$ cat config.mk
export PLATFORM = asap7
export DESIGN_NAME = mem_port_arbiter
export DESIGN_NICKNAME = d
export VERILOG_FILES = /design/src/rtl/conv_mem_pkg.sv /design/src/rtl/arb_pick.sv /design/src/rtl/mem_port_arbiter.sv
export SDC_FILE = /design/constraint.sdc
export NUM_CORES = 1
export LEC_CHECK = 0
export BUFFER_PORTS_ARGS = -buffer_cell BUFx2_ASAP7_75t_R
export CORE_MARGIN = 1.5
export CORE_UTILIZATION = 52
export CORNER = TC
export CTS_CLUSTER_DIAMETER = 20
export DETAILED_ROUTE_END_ITERATION = 8
export PLACE_DENSITY_LB_ADDON = 0.15
export SLEW_MARGIN = 30
export SYNTH_ARGS = -nofsm -noshare
export SYNTH_HDL_FRONTEND = slang
export SYNTH_SLANG_ARGS = --single-unit
$ cat constraint.sdc
# times in ps, capacitances in fF
create_clock -name clk -period 430 [get_ports clk]
set_input_delay 21.5 -clock clk [delete_from_list [all_inputs] [get_ports clk]]
set_output_delay 21.5 -clock clk [all_outputs]
set_load 3 [all_outputs]
$ cat src/rtl/conv_mem_pkg.sv
// conv_mem_pkg: shared definitions for the convolution engine memory-port
// arbiter.
//   - Requester index constants (filter, image, result) and requester count.
//   - Arbiter FSM state encoding and the state_t enum built from it.
//   - onehot_to_idx: converts a one-hot grant vector to a requester index.
package conv_mem_pkg;

   localparam int NUM_REQ = 3;

   localparam logic [1:0] REQ_FILTER = 2'd0;
   localparam logic [1:0] REQ_IMG    = 2'd1;
   localparam logic [1:0] REQ_RES    = 2'd2;

   localparam logic [1:0] ST_IDLE_ENC  = 2'd0;
   localparam logic [1:0] ST_XFER_ENC  = 2'd1;
   localparam logic [1:0] ST_DRAIN_ENC = 2'd2;

   typedef enum logic [1:0] {
      ST_IDLE  = ST_IDLE_ENC,
      ST_XFER  = ST_XFER_ENC,
      ST_DRAIN = ST_DRAIN_ENC
   } state_t;

   // The input is assumed one-hot; an all-zero vector maps to REQ_FILTER.
   function automatic logic [1:0] onehot_to_idx(input logic [NUM_REQ-1:0] oh);
      if (oh[REQ_RES])
         return REQ_RES;
      else if (oh[REQ_IMG])
         return REQ_IMG;
      else
         return REQ_FILTER;
   endfunction

endpackage

$ cat src/rtl/arb_pick.sv
// arb_pick: purely combinational winner selection for the memory-port
// arbiter.
// Ports:
//   req    [NUM_REQ-1:0]  active requests
//   ptr    [1:0]          round-robin search start index
//   winner [NUM_REQ-1:0]  one-hot winner, all-zero when req is zero
// Build option: MEM_ARB_ROUND_ROBIN_EN selects round-robin starting at ptr;
// otherwise fixed priority result > filter > image and ptr is ignored.
module arb_pick
   import conv_mem_pkg::*;
(
   input  logic [NUM_REQ-1:0] req,
   input  logic [1:0]         ptr,
   output logic [NUM_REQ-1:0] winner
);

`ifdef MEM_ARB_ROUND_ROBIN_EN
   always_comb begin
      winner = '0;
      // Visit ptr, ptr+1, ptr+2 (mod 3); the first active request wins.
      for (int k = 0; k < NUM_REQ; k++) begin
         int i;
         i = (int'(ptr) + k) % NUM_REQ;
         if ((winner == '0) && req[i])
            winner[i] = 1'b1;
      end
   end
`else
   logic ptr_unused;
   assign ptr_unused = ^ptr;

   always_comb begin
      winner = '0;
      if (req[REQ_RES])
         winner[REQ_RES] = 1'b1;
      else if (req[REQ_FILTER])
         winner[REQ_FILTER] = 1'b1;
      else if (req[REQ_IMG])
         winner[REQ_IMG] = 1'b1;
   end
`endif

endmodule

$ cat src/rtl/mem_port_arbiter.sv
// mem_port_arbiter: shares the convolution engine's single memory port among
// the filter loader (0, read), image-slice loader (1, read) and result
// write-back (2, write). Latches one burst descriptor per grant and drives
// sequential addresses for the whole burst, then pulses done.
// Ports:
//   clk, rst          rising-edge clock, asynchronous active-high reset
//   req               per-requester request
//   base_addr         packed start addresses, requester i at [i*ADDR_W +: ADDR_W]
//   burst_len         packed burst lengths, same packing (0 behaves as 1)
//   wr_data           write word from the result requester
//   gnt               one-hot grant, held for XFER and DRAIN
//   done              one-cycle completion pulse (DRAIN)
//   mem_en, mem_we    access strobe and write enable
//   mem_adr           access address (wraps modulo 2^ADDR_W)
//   mem_wdata         combinational copy of wr_data
//   rd_valid          read word on memory output is valid (readers only)
//   word_idx          index of word being written (XFER) or returned (rd_valid)
//   fsm_state         current arbiter state, for observation
// Handshake: req is sampled only in IDLE; the descriptor is captured at the
// grant edge and later changes or req drops are ignored until the burst ends.
// A req still high in the IDLE after DRAIN counts as a new request.
// Build option: MEM_ARB_ROUND_ROBIN_EN (see arb_pick).
module mem_port_arbiter
   import conv_mem_pkg::*;
#(
   parameter int ADDR_W = 12,
   parameter int DATA_W = 32,
   parameter int LEN_W  = 5
)(
   input  logic                      clk,
   input  logic                      rst,
   input  logic [NUM_REQ-1:0]        req,
   input  logic [NUM_REQ*ADDR_W-1:0] base_addr,
   input  logic [NUM_REQ*LEN_W-1:0]  burst_len,
   input  logic [DATA_W-1:0]         wr_data,
   output logic [NUM_REQ-1:0]        gnt,
   output logic [NUM_REQ-1:0]        done,
   output logic                      mem_en,
   output logic                      mem_we,
   output logic [ADDR_W-1:0]         mem_adr,
   output logic [DATA_W-1:0]         mem_wdata,
   output logic                      rd_valid,
   output logic [LEN_W-1:0]          word_idx,
   output state_t                    fsm_state
);

   state_t              state;
   logic [1:0]          ptr;
   logic [NUM_REQ-1:0]  pick;
   logic [1:0]          pick_idx;
   logic [ADDR_W-1:0]   sel_base;
   logic [LEN_W-1:0]    sel_len;
   logic [LEN_W-1:0]    eff_len;
   logic [1:0]          win_idx;
   logic [ADDR_W-1:0]   base_q;
   logic [LEN_W-1:0]    len_q;
   logic [LEN_W-1:0]    cnt;
   logic                last_word;
   logic                is_wr;

   arb_pick u_arb_pick (
      .req    (req),
      .ptr    (ptr),
      .winner (pick)
   );

   assign pick_idx  = onehot_to_idx(pick);
   assign sel_base  = base_addr[int'(pick_idx)*ADDR_W +: ADDR_W];
   assign sel_len   = burst_len[int'(pick_idx)*LEN_W +: LEN_W];
   assign eff_len   = (sel_len == '0) ? LEN_W'(1) : sel_len;
   assign last_word = (cnt == len_q - LEN_W'(1));
   assign is_wr     = (win_idx == REQ_RES);

   assign mem_wdata = wr_data;
   assign fsm_state = state;

`ifndef MEM_ARB_ROUND_ROBIN_EN
   assign ptr = 2'd0;
`endif

   always_ff @(posedge clk or posedge rst) begin
      if (rst) begin
         state    <= ST_IDLE;
         gnt      <= '0;
         done     <= '0;
         mem_en   <= 1'b0;
         mem_we   <= 1'b0;
         mem_adr  <= '0;
         rd_valid <= 1'b0;
         word_idx <= '0;
         win_idx  <= REQ_FILTER;
         base_q   <= '0;
         len_q    <= '0;
         cnt      <= '0;
`ifdef MEM_ARB_ROUND_ROBIN_EN
         ptr      <= 2'd0;
`endif
      end else begin
         done <= '0;
         case (state)
            ST_IDLE: begin
               rd_valid <= 1'b0;
               word_idx <= '0;
               if (req != '0) begin
                  win_idx <= pick_idx;
                  base_q  <= sel_base;
                  len_q   <= eff_len;
                  cnt     <= '0;
                  gnt     <= pick;
                  mem_en  <= 1'b1;
                  mem_we  <= (pick_idx == REQ_RES);
                  mem_adr <= sel_base;
                  state   <= ST_XFER;
`ifdef MEM_ARB_ROUND_ROBIN_EN
                  ptr     <= (pick_idx == 2'(NUM_REQ - 1)) ? 2'd0 : pick_idx + 2'd1;
`endif
               end
            end

            ST_XFER: begin
               // Read data returns one cycle after its address, so the
               // returned index is the current cnt.
               rd_valid <= !is_wr;
               if (is_wr)
                  word_idx <= last_word ? '0 : cnt + LEN_W'(1);
               else
                  word_idx <= cnt;
               if (last_word) begin
                  mem_en        <= 1'b0;
                  mem_we        <= 1'b0;
                  mem_adr       <= '0;
                  done[win_idx] <= 1'b1;
                  state         <= ST_DRAIN;
               end else begin
                  cnt     <= cnt + LEN_W'(1);
                  mem_adr <= base_q + ADDR_W'(cnt) + ADDR_W'(1);
               end
            end

            ST_DRAIN: begin
               gnt      <= '0;
               rd_valid <= 1'b0;
               word_idx <= '0;
               state    <= ST_IDLE;
            end

            default: begin
               gnt      <= '0;
               mem_en   <= 1'b0;
               mem_we   <= 1'b0;
               rd_valid <= 1'b0;
               state    <= ST_IDLE;
            end
         endcase
      end
   end

endmodule

Yosys cells after proc, flatten, opt, wreduce, memory -nomap -nowiden. Cells that the tools add are included.

Magnitude comparators: 2. Divide/modulo/power cells: 0. Equal/unequal tests: 8. Reduce and logical (&&, ||, !) cells: 14. $add $sub $neg: 4. Multiply operators: 2. Shift operators: 2. Mux-type cells: 32. Bitwise operators: 2.

Operators by type and width (number): 36-bit by 7-bit variable part select with 12-bit output (1); 5-bit 2-to-1 mux (5); 12-bit 2-to-1 mux (2); 12-bit one-hot mux with 2 select lines (1); 5-bit one-hot mux with 2 select lines (2); 15-bit by 6-bit variable part select with 5-bit output (1); 12-bit by 1-bit adder with 12-bit output (second input constant) (1); 12-bit by 5-bit adder with 12-bit output (1); 1-bit 2-to-1 mux (10); 3-bit 2-to-1 mux (3); 2-bit 2-to-1 mux (4); 2-bit AND reduction (4); 2-bit == test (second input constant) (3); 2-bit != test (second input constant) (3); 1-bit one-hot mux with 3 select lines (2); 3-bit one-hot mux with 2 select lines (1); 3-bit AND reduction (2); 5-bit by 1-bit adder with 5-bit output (second input constant) (1); 5-bit == test (1); 5-bit zero test (1); 2-bit by 3-bit multiplier with 5-bit output (second input constant) (1); 5-bit by 1-bit subtractor with 5-bit output (second input constant) (1); 2-bit by 2-bit multiplier with 4-bit output (second input constant) (1); 2-bit one-hot mux with 2 select lines (1); 11 further kinds (13).

Logic and storage cells: 78. Bits in writable memories: 0. Bits in latches: 0. Input bits: 88. Flip-flop bits (word level): 52. Memories: 0. Memory bits (read-only): 0.

Logic depth before layout (Yosys ltp). Gate-level depths: netlist (run 1).

Depth in word-level cells: 9. Mapped depth: 9. Gate-level depth less buffers: 8.

Modules after synthesis. From an unflattened synthesis (run 1), not the netlist that was laid out.

Cell total of the unflattened synthesis: 416. Area total of the unflattened synthesis: 52.678 um^2.

Modules (own cells, without submodules): mem_port_arbiter (instances 1, cells each 411, area an instance 52.313 um^2, sequential area each 19.712 um^2); arb_pick (instances 1, cells each 5, area an instance 0.364 um^2, sequential area each 0.000 um^2).

Worst setup path after synthesis (run 1). OpenSTA, ideal clock, no wires.

Kind: register to register. Start point: register cnt[0]. End point: register mem_adr[9]. Cell stages (with the launch flop): 10. Buffers on the path: 1. Required time: 411.0 ps. Clock period less this slack: 345.3 ps. Arrival time: 326.3 ps. Setup slack: 84.7 ps. Path through: DFFASRHQNx1 -> BUFx2 -> NAND2x1 -> FAx1 -> MAJx2 -> OA211x2 -> OR2x2 -> OR4x1 -> XOR2x2 -> AO21x1.

Cells in the longest elaborated chain, start to end: 4. Elaborated cells between the ends (all ways): 5. Those cells by class: add/sub (2); eq/ne (1); mux (2).

Ends and longest elaborated chain: start, declared (line mem_port_arbiter.sv:57) `logic [LEN_W-1:0] cnt;`; start signal, assigned (line mem_port_arbiter.sv:135) `cnt <= cnt + LEN_W'(1);`; 12-bit by 5-bit adder with 12-bit output (line mem_port_arbiter.sv:136) `mem_adr <= base_q + ADDR_W'(cnt) + ADDR_W'(1);`; 12-bit by 1-bit adder with 12-bit output (line mem_port_arbiter.sv:136); 12-bit 2-to-1 mux * (line mem_port_arbiter.sv:128) `if (last_word) begin`; 12-bit one-hot mux with 2 select lines * (line mem_port_arbiter.sv:100) `case (state)`; end signal, assigned (line mem_port_arbiter.sv:112) `mem_adr <= sel_base;`; end signal, assigned (line mem_port_arbiter.sv:136); end, declared (line mem_port_arbiter.sv:40) `output logic [ADDR_W-1:0] mem_adr,`.

Mark *: on every way between the ends. The rest lies on a longest branch, timed or not. A chain may end at the register's enable or synchronous reset.

Worst setup path after layout (run 1). Same ends and word-level chain as after synthesis.

==> flow_summary.json, run 1 <==
{
  "outcome": "finished clean",
  "totalPowerFinal_mw": 0.981,
  "grt_setup_unrepaired": "no",
  "io_pins": 148,
  "post-route-min-period_ps": 377,
  "clockRootBuffer": "BUFx2_ASAP7_75t_R",
  "synth-adder-area-share": 0.00870,
  "routed-via-count": 4003,
  "critical_path.top_delay_family": "flip-flops",
  "grt_start_max_net_pins": 25,
  "internal_power_mw": 0.588,
  "powerDensity_nw_per_um2": 15700,
  "slew_headroom": 0.622,
  "required_ps": 475,
  "mostFrequentLayoutCell": "BUFx2_ASAP7_75t_R",
  "nets": 607,
  "crit_path_cell_trace": "NAND2x1 > FAx1 > MAJx2 > OA211x2 > OR2x2 > OR4x1 > XOR2x2 > AO21x1",
  "synth_largest_area_cell": "DFFASRHQNx1_ASAP7_75t_R",
  "final_worst_path_cycle_share": 0.876,
  "ys_ff_latch": 52,
  "hpwl_microns": 944,
  "die_area_sq_um": 173,
  "synth_comb_area_leader": "compound AO/OA/AOI/OAI gates",
  "postSynthAreaPerCell_sq_um": 0.130,
  "wl_final_mm": 1.20,
  "drv_cap": 0,
  "floorplan.initialDensity": 0.532,
  "power.clock.fraction": 0.072,
  "drc_errors": 0,
  "achievable-frequency_mhz": 2650,
  "layout.filler_cells": 599,
  "report.final.hold_viol_count": 0,
  "rr_endpoint": "mem_adr[9]",
  "total_leakage_power_nw": 41.8,
  "timing.final.max_slew_violations": 0,
  "worstRegToRegCells": 8,
  "critical-path-slowest-cell": "DFFASRHQNx1_ASAP7_75t_R",
  "synth_simple_gate_area_share": 0.188,
  "total_switching_power_mw": 0.393,
  "placedInstanceArea_sq_um": 60.9,
  "netlist_area_sq_um": 53.6,
  "layout-drive-gt1-share": 0.382,
  "synthesis.yosys.warnings": 1,
  "timing.critical_path.slowest_cell_delay_ps": 104,
  "drt-vias-per-instance": 6.75,
  "cp.buffers_inverters": 0,
  "die_h_microns": 13.2,
  "ys.flop_type": "DFFASRHQNx1_ASAP7_75t_R",
  "clock_path_buffers": 2,
  "post_cts.resized_instances": 0,
  "share_of_the_synthesized_area_in_compound_gates_ao_oa_aoi_oai": 0.256,
  "die_w_microns": 13.2,
  "fin_worst_skew_ps": 7.63,
  "tns_ps": 0,
  "worstHoldPathType": "in2reg",
  "async_flop_share": 1.00,
  "area.growth.synth_to_final_pct": 16.4,
  "avgRoutedWirePerCell_microns": 2.02,
  "antenna_diodes": 0,
  "post_synth_num_cell_types": 40,
  "timing.critical_path.from_type": "flop",
  "crit_arrival_ps": 422,
  "worst_voltage_drop_across_the_vdd_grid_v": 0.00524,
  "synth-xor-area-share": 0.0601,
  "detailedRoute.firstIterationViolations": 123,
  "grt-ovfl-total": 0,
  "rrSetupSlack_ps": 53,
  "io_buffers": 83,
  "reg2reg_from": "cnt[0]",
  "wire_length_of_the_first_global_routing_pass_mm": 1.91,
  "end_kind": "flop",
  "route.antenna.remaining_nets": 0,
  "crit_cells": 8,
  "netlist_instances": 413,
  "htree_levels": 2,
  "final_instance_area_sq_um": 62.4,
  "synth_sequential_area_ratio": 0.367,
  "endpoint": "mem_adr[9]",
  "crit_type": "reg2reg",
  "clk_latency_ps": 60,
  "first_global_vias": 3718,
  "place_congestion": 0.583,
  "highest_count_cells_in_the_layout_ignoring_fill_and_taps": "BUFx2_ASAP7_75t_R, AO21x1_ASAP7_75t_R, DFFASRHQNx1_ASAP7_75t_R, TIEHIx1_ASAP7_75t_R, INVx1_ASAP7_75t_R",
  "setup.worst_path.start": "cnt[0]",
  "cts_made_buffers": 5,
  "clk_pin_slew_ps": 50,
  "track_usage": 0.0825,
  "sw_frac_of_total": 0.401,
  "cts_tree": "done",
  "highest_fanout_seen_on_the_critical_path": 12,
  "power.share.combinational": 0.613,
  "first_pass_iters": 4,
  "clock-sinks": 52,
  "ys_top_cells_by_area": "DFFASRHQNx1_ASAP7_75t_R, AO21x1_ASAP7_75t_R, BUFx2_ASAP7_75t_R, AND2x2_ASAP7_75t_R, AND3x1_ASAP7_75t_R",
  "setup_viol": 0,
  "netlist.area_leader.share": 0.367,
  "design.core.area_sq_um": 101,
  "placement_rows": 37,
  "pwr-share-seq": 0.315,
  "transition_time_at_the_pin_with_the_least_slew_margin_ps": 121
}
[timing repair]
action / 4_1_cts / 5_1_grt
setup endpoints to repair: 0 / 0
hold endpoints to repair: 26 / 1
hold buffers: 10 / 1
setup buffers: 0 / 0
[power groups by stage]
stage	sequential, mW	clock, mW	combinational (mW)
floorplan	0.291	0	0.547
global placement	0.313	0	0.593
detailed placement	0.314	0	0.599
CTS	0.308	0.0711	0.603
global route	0.314	0.0746	0.630
finish	0.309	0.0709	0.602
[cell usage after synthesis (6+ instances only)]
cell                     number
AND2x2_ASAP7_75t_R           24
AND3x1_ASAP7_75t_R           24
AO21x1_ASAP7_75t_R           54
AO221x1_ASAP7_75t_R           8
AO22x1_ASAP7_75t_R           13
BUFx2_ASAP7_75t_R            53
DFFASRHQNx1_ASAP7_75t_R      52
INVx1_ASAP7_75t_R            48
NAND2x1_ASAP7_75t_R          22
NOR2x1_ASAP7_75t_R           12
OA21x2_ASAP7_75t_R           19
OR2x2_ASAP7_75t_R             7
OR3x1_ASAP7_75t_R             6
OR4x1_ASAP7_75t_R             8
XNOR2x2_ASAP7_75t_R          11
XOR2x2_ASAP7_75t_R            8
[metrics by stage]
stage                     utilization  cells  setup WS (ps)  hold slack [ps]
final                           0.619    593           53.3             1.55
after global routing            0.619    593           45.4            0.728
after CTS                       0.618    592           56.0             1.18
after detailed placement        0.604    574           63.6             42.9
after global placement          0.599    572           67.9             43.1
after floorplan                     -    464           84.7             33.9
[cell families after synthesis]
| group | count (synthesis) |
|---|---|
| compound gates | 122 |
| simple gates | 110 |
| buf+inv | 105 |
| xor+xnor | 20 |
| other cells | 1 |
| fa+ha+maj | 3 |
| flops | 52 |
[worst min-delay path: cells and delay by family]
family          cells  cell delay (ps)
compound gates      1               24
buf+inv             1               25
simple gates        1               15
[worst min path at each step]
stage            startpoint             to  depth (start not counted)
3_5_place_dp            rst    word_idx[2]                          2
5_1_grt        base_addr[0]      base_q[0]                          3
4_1_cts              req[1]         gnt[1]                          3
6_report             req[1]         gnt[1]                          3
3_3_place_gp    wr_data[14]  mem_wdata[14]                          0
2_1_floorplan  base_addr[7]     mem_adr[7]                          2
[cell type report]
| class | instances | area (sq um) | area share |
|---|---|---|---|
| flip-flops and latches | 52 | 19.7 | 0.316 |
| multi-input cells | 255 | 27.5 | 0.440 |
| well taps | 74 | 2.16 | 0.0346 |
| inverters | 49 | 2.17 | 0.0348 |
| clock inverters | 1 | 0.0729 | 0.00117 |
| clock buffers | 7 | 0.642 | 0.0103 |
| repair buffers | 103 | 7.93 | 0.127 |
| tie cells | 52 | 2.27 | 0.0364 |
[registers in the layout (all words and copies together), names as in the netlist]
| register | flops |
|---|---|
| mem_en | 1 |
| gnt | 3 |
| len_q | 5 |
| fsm_state | 2 |
| mem_we | 1 |
| rd_valid | 1 |
| win_idx | 2 |
| base_q | 12 |
| cnt | 5 |
| mem_adr | 12 |
| word_idx | 5 |
| done | 3 |
[layer usage]
metal / vias up / global-route usage / wire length, microns
M1: 1522 / - / -
M4: 85 / 0.0475 / 188
M6: 0 / 0.00211 / 2
M3: 278 / 0.152 / 524
M5: 8 / 0.0206 / 41
M7: - / 0 / 0
M2: 2110 / 0.185 / 440
Power figures use the tool's default switching activity.
==> run 2, diff against run 1 <==
--- a/config.mk
+++ b/config.mk
@@ -5,6 +5,7 @@
 export SDC_FILE = /design/constraint.sdc
 export NUM_CORES = 1
 export LEC_CHECK = 0
+export ABC_AREA = 1
 export BUFFER_PORTS_ARGS = -buffer_cell BUFx2_ASAP7_75t_R
 export CORE_MARGIN = 1.5
 export CORE_UTILIZATION = 52
==> flow_summary.json, run 2 <==
{
  "die_w_microns": 13.2,
  "synth_sequential_area_ratio": 0.363,
  "pwr-share-seq": 0.305,
  "end_kind": "flop",
  "ys_top_cells_by_area": "DFFASRHQNx1_ASAP7_75t_R, BUFx2_ASAP7_75t_R, AND2x2_ASAP7_75t_R, NAND2x1_ASAP7_75t_R, AO21x1_ASAP7_75t_R",
  "design.core.area_sq_um": 101,
  "total_switching_power_mw": 0.488,
  "route.antenna.remaining_nets": 0,
  "crit_type": "reg2reg",
  "highest_fanout_seen_on_the_critical_path": 19,
  "die_h_microns": 13.2,
  "worstHoldPathType": "in2reg",
  "rrSetupSlack_ps": 54,
  "timing.final.max_slew_violations": 0,
  "hold_slack_ps": 2.51,
  "async_flop_share": 1.00,
  "grt-ovfl-total": 0,
  "rr_endpoint": "base_q[11]",
  "floorplan.initialDensity": 0.535,
  "internal_power_mw": 0.579,
  "clockRootBuffer": "BUFx2_ASAP7_75t_R",
  "routed-wl-m3_microns": 496,
  "crit_path_cell_trace": "AND2x2 > AND2x2 > INVx1 > AND2x2 > AOI21x1 > BUFx2",
  "io_pins": 148,
  "drt-vias-per-instance": 6.18,
  "report.final.hold_viol_count": 0,
  "final_worst_path_cycle_share": 0.874,
  "synth.top_cells.by_count": "INVx1_ASAP7_75t_R, DFFASRHQNx1_ASAP7_75t_R, BUFx2_ASAP7_75t_R",
  "worst_voltage_drop_across_the_vdd_grid_v": 0.00602,
  "netlist_instances": 411,
  "htree_levels": 2,
  "highest_count_cells_in_the_layout_ignoring_fill_and_taps": "BUFx2_ASAP7_75t_R, INVx1_ASAP7_75t_R, DFFASRHQNx1_ASAP7_75t_R, TIEHIx1_ASAP7_75t_R, AND2x2_ASAP7_75t_R",
  "fin_worst_skew_ps": 7.27,
  "clk_latency_ps": 60,
  "layout-drive-gt1-share": 0.377,
  "wire_length_of_the_first_global_routing_pass_mm": 1.79,
  "post-route-min-period_ps": 376,
  "track_usage": 0.0780,
  "timing.critical_path.slowest_cell_delay_ps": 94,
  "ys_ff_latch": 52,
  "library_cell_appearing_most_often_on_the_critical_path": "AND2x2_ASAP7_75t_R",
  "post_synth_num_cell_types": 36,
  "drv_cap": 0,
  "transition_time_at_the_pin_with_the_least_slew_margin_ps": 169,
  "route.m4.wl_microns": 149,
  "die_area_sq_um": 175,
  "stdcell_count": 623,
  "drc_errors": 0,
  "io_buffers": 83,
  "synth_most_common_cell": "INVx1_ASAP7_75t_R",
  "synthesis.yosys.warnings": 1,
  "slew_headroom": 0.472,
  "required_ps": 476,
  "clock_path_buffers": 2,
  "achievable-frequency_mhz": 2660,
  "clock-sinks": 52,
  "hold_fix_buffers_at_cts": 44,
  "routed-via-count": 3848,
  "placement_rows": 37,
  "cts_made_buffers": 5,
  "cts_tree": "done",
  "critical-path-slowest-cell": "DFFASRHQNx1_ASAP7_75t_R",
  "place_congestion": 0.543,
  "hpwl_microns": 902,
  "nets": 637,
  "detailedRoute.firstIterationViolations": 64,
  "endpoint": "base_q[11]",
  "reg2reg_from": "fsm_state[0]",
  "post-cts-setup-buffer-count": 0,
  "powerDensity_nw_per_um2": 16400,
  "first_global_vias": 3546,
  "tns_ps": 0,
  "mostFrequentLayoutCell": "BUFx2_ASAP7_75t_R",
  "first_pass_iters": 2,
  "ys.flop_type": "DFFASRHQNx1_ASAP7_75t_R",
  "layout_setup_ws_ps": 54.3,
  "drt-m2-wl_microns": 434,
  "power.clock.fraction": 0.073,
  "total_leakage_power_nw": 43.6,
  "grt_setup_unrepaired": "no",
  "synth_largest_area_cell": "DFFASRHQNx1_ASAP7_75t_R",
  "power.share.combinational": 0.622,
  "area.growth.synth_to_final_pct": 19.7,
  "antenna_diodes": 0,
  "totalPowerFinal_mw": 1.07,
  "placedCellCount": 571,
  "pre_cts_slack_ps": 74.7,
  "setup_viol": 0,
  "worstRegToRegCells": 6,
  "whs_path_depth": 4,
  "postSynthAreaPerCell_sq_um": 0.132,
  "outcome": "finished clean",
  "top_regs": "base_q (12), mem_adr (12)",
  "crit_arrival_ps": 422,
  "post_cts.resized_instances": 0,
  "avgRoutedWirePerCell_microns": 1.80,
  "sw_frac_of_total": 0.457,
  "clk_pin_slew_ps": 48,
  "grt_start_max_net_pins": 23,
  "netlist_area_sq_um": 54.3,
  "timing.critical_path.from_type": "flop",
  "setup.worst_path.start": "fsm_state[0]",
  "netlist.area_leader.share": 0.363,
  "wl_final_mm": 1.12
}
run 2: how the worst min path moves through the flow:
stage                        startpoint            end  slack (ps)
after detailed placement            rst     mem_adr[9]          37
after global routing      base_addr[18]     mem_adr[6]           2
after global placement      wr_data[10]  mem_wdata[10]          43
final                     base_addr[22]    mem_adr[10]           3
after floorplan                  req[0]         gnt[0]          32
after CTS                 base_addr[22]    mem_adr[10]         0.7
run 2: area by class of cell:
| cell class | instances | area, sq um |
|---|---|---|
| clock inverter | 1 | 0.117 |
| tap | 74 | 2.16 |
| sequential | 52 | 19.7 |
| tie | 52 | 2.27 |
| timing repair buffer | 131 | 9.96 |
| inverter | 58 | 2.61 |
| clock buffer | 7 | 0.744 |
| multi-input combinational | 248 | 27.4 |
| fill | 570 | 36.5 |
run 2: logic make-up (layout without fill, tap and decap cells):
| group | count (synthesis) | after routing | share of synthesized area |
|---|---|---|---|
| simple gates | 117 | 117 | 0.201 |
| compound gates | 111 | 111 | 0.243 |
| fa+ha+maj | 1 | 1 | 0.00376 |
| buf+inv | 110 | 197 | 0.131 |
| xor+xnor | 19 | 19 | 0.0570 |
| other cells | 1 | 52 | 0.000806 |
| flops | 52 | 52 | 0.363 |
run 2: stage by stage:
step / instance area, sq um / utilization
final: 65.0 / 0.640
after global routing: 65.0 / 0.640
after detailed placement: 60.9 / 0.600
after floorplan: 56.5 / -
after global placement: 60.4 / 0.595
after CTS: 65.0 / 0.640
run 2: metal layers:
metal  up-vias  track usage  part of all wire
M7           -            0                 0
M6           0      0.00141           0.00089
M5           8       0.0233             0.038
M4          71       0.0435              0.13
M3         213        0.143              0.44
M2        2053        0.175              0.39
M1        1503            -                 -
run 2: power by group through the flow:
stage	Clock [mW]	Combinational (mW)	Sequential, mW
2_1_floorplan	0	0.634	0.293
3_3_place_gp	0	0.638	0.330
3_5_place_dp	0	0.647	0.332
4_1_cts	0.0796	0.667	0.326
5_1_grt	0.0822	0.702	0.332
6_report	0.0780	0.664	0.325
run 2: worst max-delay path: cells and delay by family, from the launching register on:
family,cells,cell delay [ps]
flip-flops,1,94
AO/OA/AOI/OAI,1,13
buffers and inverters,2,108
AND/OR/NAND/NOR,3,142
==> run 3, diff against run 2 <==
--- a/config.mk
+++ b/config.mk
@@ -13,6 +13,7 @@
 export CTS_CLUSTER_DIAMETER = 20
 export DETAILED_ROUTE_END_ITERATION = 8
 export PLACE_DENSITY_LB_ADDON = 0.15
+export RECOVER_POWER = 100
 export SLEW_MARGIN = 30
 export SYNTH_ARGS = -nofsm -noshare
 export SYNTH_HDL_FRONTEND = slang
==> flow_summary.json, run 3 (same netlist as run 2, synthesis figures left out) <==
{
  "detailedRoute.firstIterationViolations": 70,
  "routed-wl-m3_microns": 499,
  "totalPowerFinal_mw": 1.06,
  "wl_final_mm": 1.13,
  "timing.critical_path.slowest_cell_delay_ps": 103,
  "worstRegToRegCells": 10,
  "crit_path_cell_trace": "INVx1 > NOR2x1 > OAI21x1 > NAND2x1 > OAI21x1 > NOR2x2 > AOI21x1 > BUFx2 > AOI21x1 > OAI21x1",
  "rrSetupSlack_ps": 53,
  "wire_length_of_the_first_global_routing_pass_mm": 1.79,
  "drc_errors": 0,
  "clock_path_buffers": 2,
  "drv_cap": 0,
  "worstHoldPathType": "in2reg",
  "first_global_vias": 3546,
  "post-route-min-period_ps": 377,
  "clock-sinks": 52,
  "timing.critical_path.from_type": "flop",
  "crit_arrival_ps": 418,
  "clk_pin_slew_ps": 48,
  "slew_headroom": 0.470,
  "clockRootBuffer": "BUFx2_ASAP7_75t_R",
  "design.core.area_sq_um": 101,
  "required_ps": 471,
  "first_pass_iters": 2,
  "powerDensity_nw_per_um2": 16500,
  "total_leakage_power_nw": 42.6,
  "die_w_microns": 13.2,
  "grt_setup_unrepaired": "no",
  "htree_levels": 2,
  "route.m4.wl_microns": 154,
  "post_cts.resized_instances": 0,
  "critical-path-slowest-cell": "DFFASRHQNx1_ASAP7_75t_R",
  "cts_tree": "done",
  "layout.filler_cells": 576,
  "reg2reg_from": "cnt[0]",
  "end_kind": "flop",
  "top_regs": "base_q (12), mem_adr (12)",
  "hold_slack_ps": 2.50,
  "drt-m2-wl_microns": 428,
  "pre_cts_slack_ps": 74.7,
  "setup_viol": 0,
  "die_area_sq_um": 175,
  "worst_voltage_drop_across_the_vdd_grid_v": 0.00601,
  "highest_count_cells_in_the_layout_ignoring_fill_and_taps": "BUFx2_ASAP7_75t_R, INVx1_ASAP7_75t_R, DFFASRHQNx1_ASAP7_75t_R, TIEHIx1_ASAP7_75t_R, AND2x2_ASAP7_75t_R",
  "rr_endpoint": "mem_we",
  "io_pins": 148,
  "hold_start": "base_addr[18]",
  "die_h_microns": 13.2,
  "min_delay_worst_endpoint": "mem_adr[6]",
  "final_worst_path_cycle_share": 0.876,
  "highest_fanout_seen_on_the_critical_path": 18,
  "crit_type": "reg2reg",
  "antenna_diodes": 0,
  "avgRoutedWirePerCell_microns": 1.81,
  "clk_latency_ps": 61,
  "cts_made_buffers": 5,
  "hpwl_microns": 902,
  "achievable-frequency_mhz": 2650,
  "setup.worst_path.start": "cnt[0]",
  "drt-vias-per-instance": 6.17,
  "register_area_sq_um": 19.7,
  "placement_rows": 37,
  "tns_ps": 0,
  "place_congestion": 0.543,
  "grt-ovfl-total": 0,
  "floorplan.initialDensity": 0.535,
  "whs_path_depth": 4,
  "nets": 637,
  "library_cell_appearing_most_often_on_the_critical_path": "OAI21x1_ASAP7_75t_R",
  "layout-drive-gt1-share": 0.370,
  "transition_time_at_the_pin_with_the_least_slew_margin_ps": 170,
  "routed-via-count": 3843,
  "finalCoreUtilization": 0.635,
  "track_usage": 0.0780,
  "fin_worst_skew_ps": 7.97,
  "report.final.hold_viol_count": 0,
  "grt_start_max_net_pins": 23,
  "timing.final.max_slew_violations": 0,
  "area.growth.synth_to_final_pct": 18.8,
  "route.antenna.remaining_nets": 0,
  "outcome": "finished clean",
  "layout_setup_ws_ps": 53.2,
  "io_buffers": 83,
  "multi_input_comb_area_sq_um": 27.3,
  "mostFrequentLayoutCell": "BUFx2_ASAP7_75t_R"
}
==> run 3: cell count changes in the layout (fill, tap and decap cells not counted) <==
cell,previous run,this run
INVx1_ASAP7_75t_R,54,57
BUFx2_ASAP7_75t_R,132,135
NOR2x1_ASAP7_75t_R,29,30
INVx2_ASAP7_75t_R,3,1
INVx3_ASAP7_75t_R,1,0
BUFx12f_ASAP7_75t_R,2,0
BUFx3_ASAP7_75t_R,2,1
NOR2x2_ASAP7_75t_R,3,2
==> run 3: timing repair <==
| item | in CTS | in global routing |
|---|---|---|
| setup buffers | 0 | 0 |
| endpoints found under the setup margin | 0 | 0 |
| hold buffers | 44 | 0 |
| endpoints found under the hold margin | 51 | 0 |
==> run 3: power breakdown <==
group	total, mW	switching [mW]	internal, mW
Combinational	0.661	0.357	0.304
Sequential	0.324	0.0822	0.242
Clock	0.0781	0.0470	0.0311
Total	1.06	0.486	0.577
==> run 3: cell type report <==
class,instances,share of cell area
Multi-Input combinational cell,248,0.424
Sequential cell,52,0.306
Timing Repair Buffer,131,0.148
Inverter,58,0.0396
Tie cell,52,0.0353
Tap cell,74,0.0335
Clock buffer,7,0.0115
Clock inverter,1,0.00181
==> run 3: critical path, delay by kind of cell, from the launching register on <==
kind | cells | cell delay, ps
compound gates | 5 | 89
buf+inv | 2 | 111
flops | 1 | 103
simple gates | 3 | 53
==> run 3: worst max-delay path by stage <==
stage	endpoint	slack [ps]	depth (start not counted)
2_1_floorplan	cnt[0]	118	8
3_5_place_dp	base_q[11]	75	5
5_1_grt	mem_we	33	10
3_3_place_gp	base_q[0]	82	5
4_1_cts	base_q[11]	55	6
6_report	mem_we	53	10
==> run 3: metrics by stage <==
stage | instances | area (sq um)
after floorplan | 462 | 56.5
after global placement | 569 | 60.4
after detailed placement | 571 | 60.9
after CTS | 623 | 65.0
after global routing | 623 | 64.4
final | 623 | 64.4
==> run 3: per-layer routing <==
metal  up-vias  share of wire  track usage
M7           -              0            0
M6           0        0.00089      0.00141
M5           8          0.038       0.0233
M4          71           0.14       0.0435
M3         235           0.44        0.143
M2        2026           0.38        0.175
M1        1503              -            -
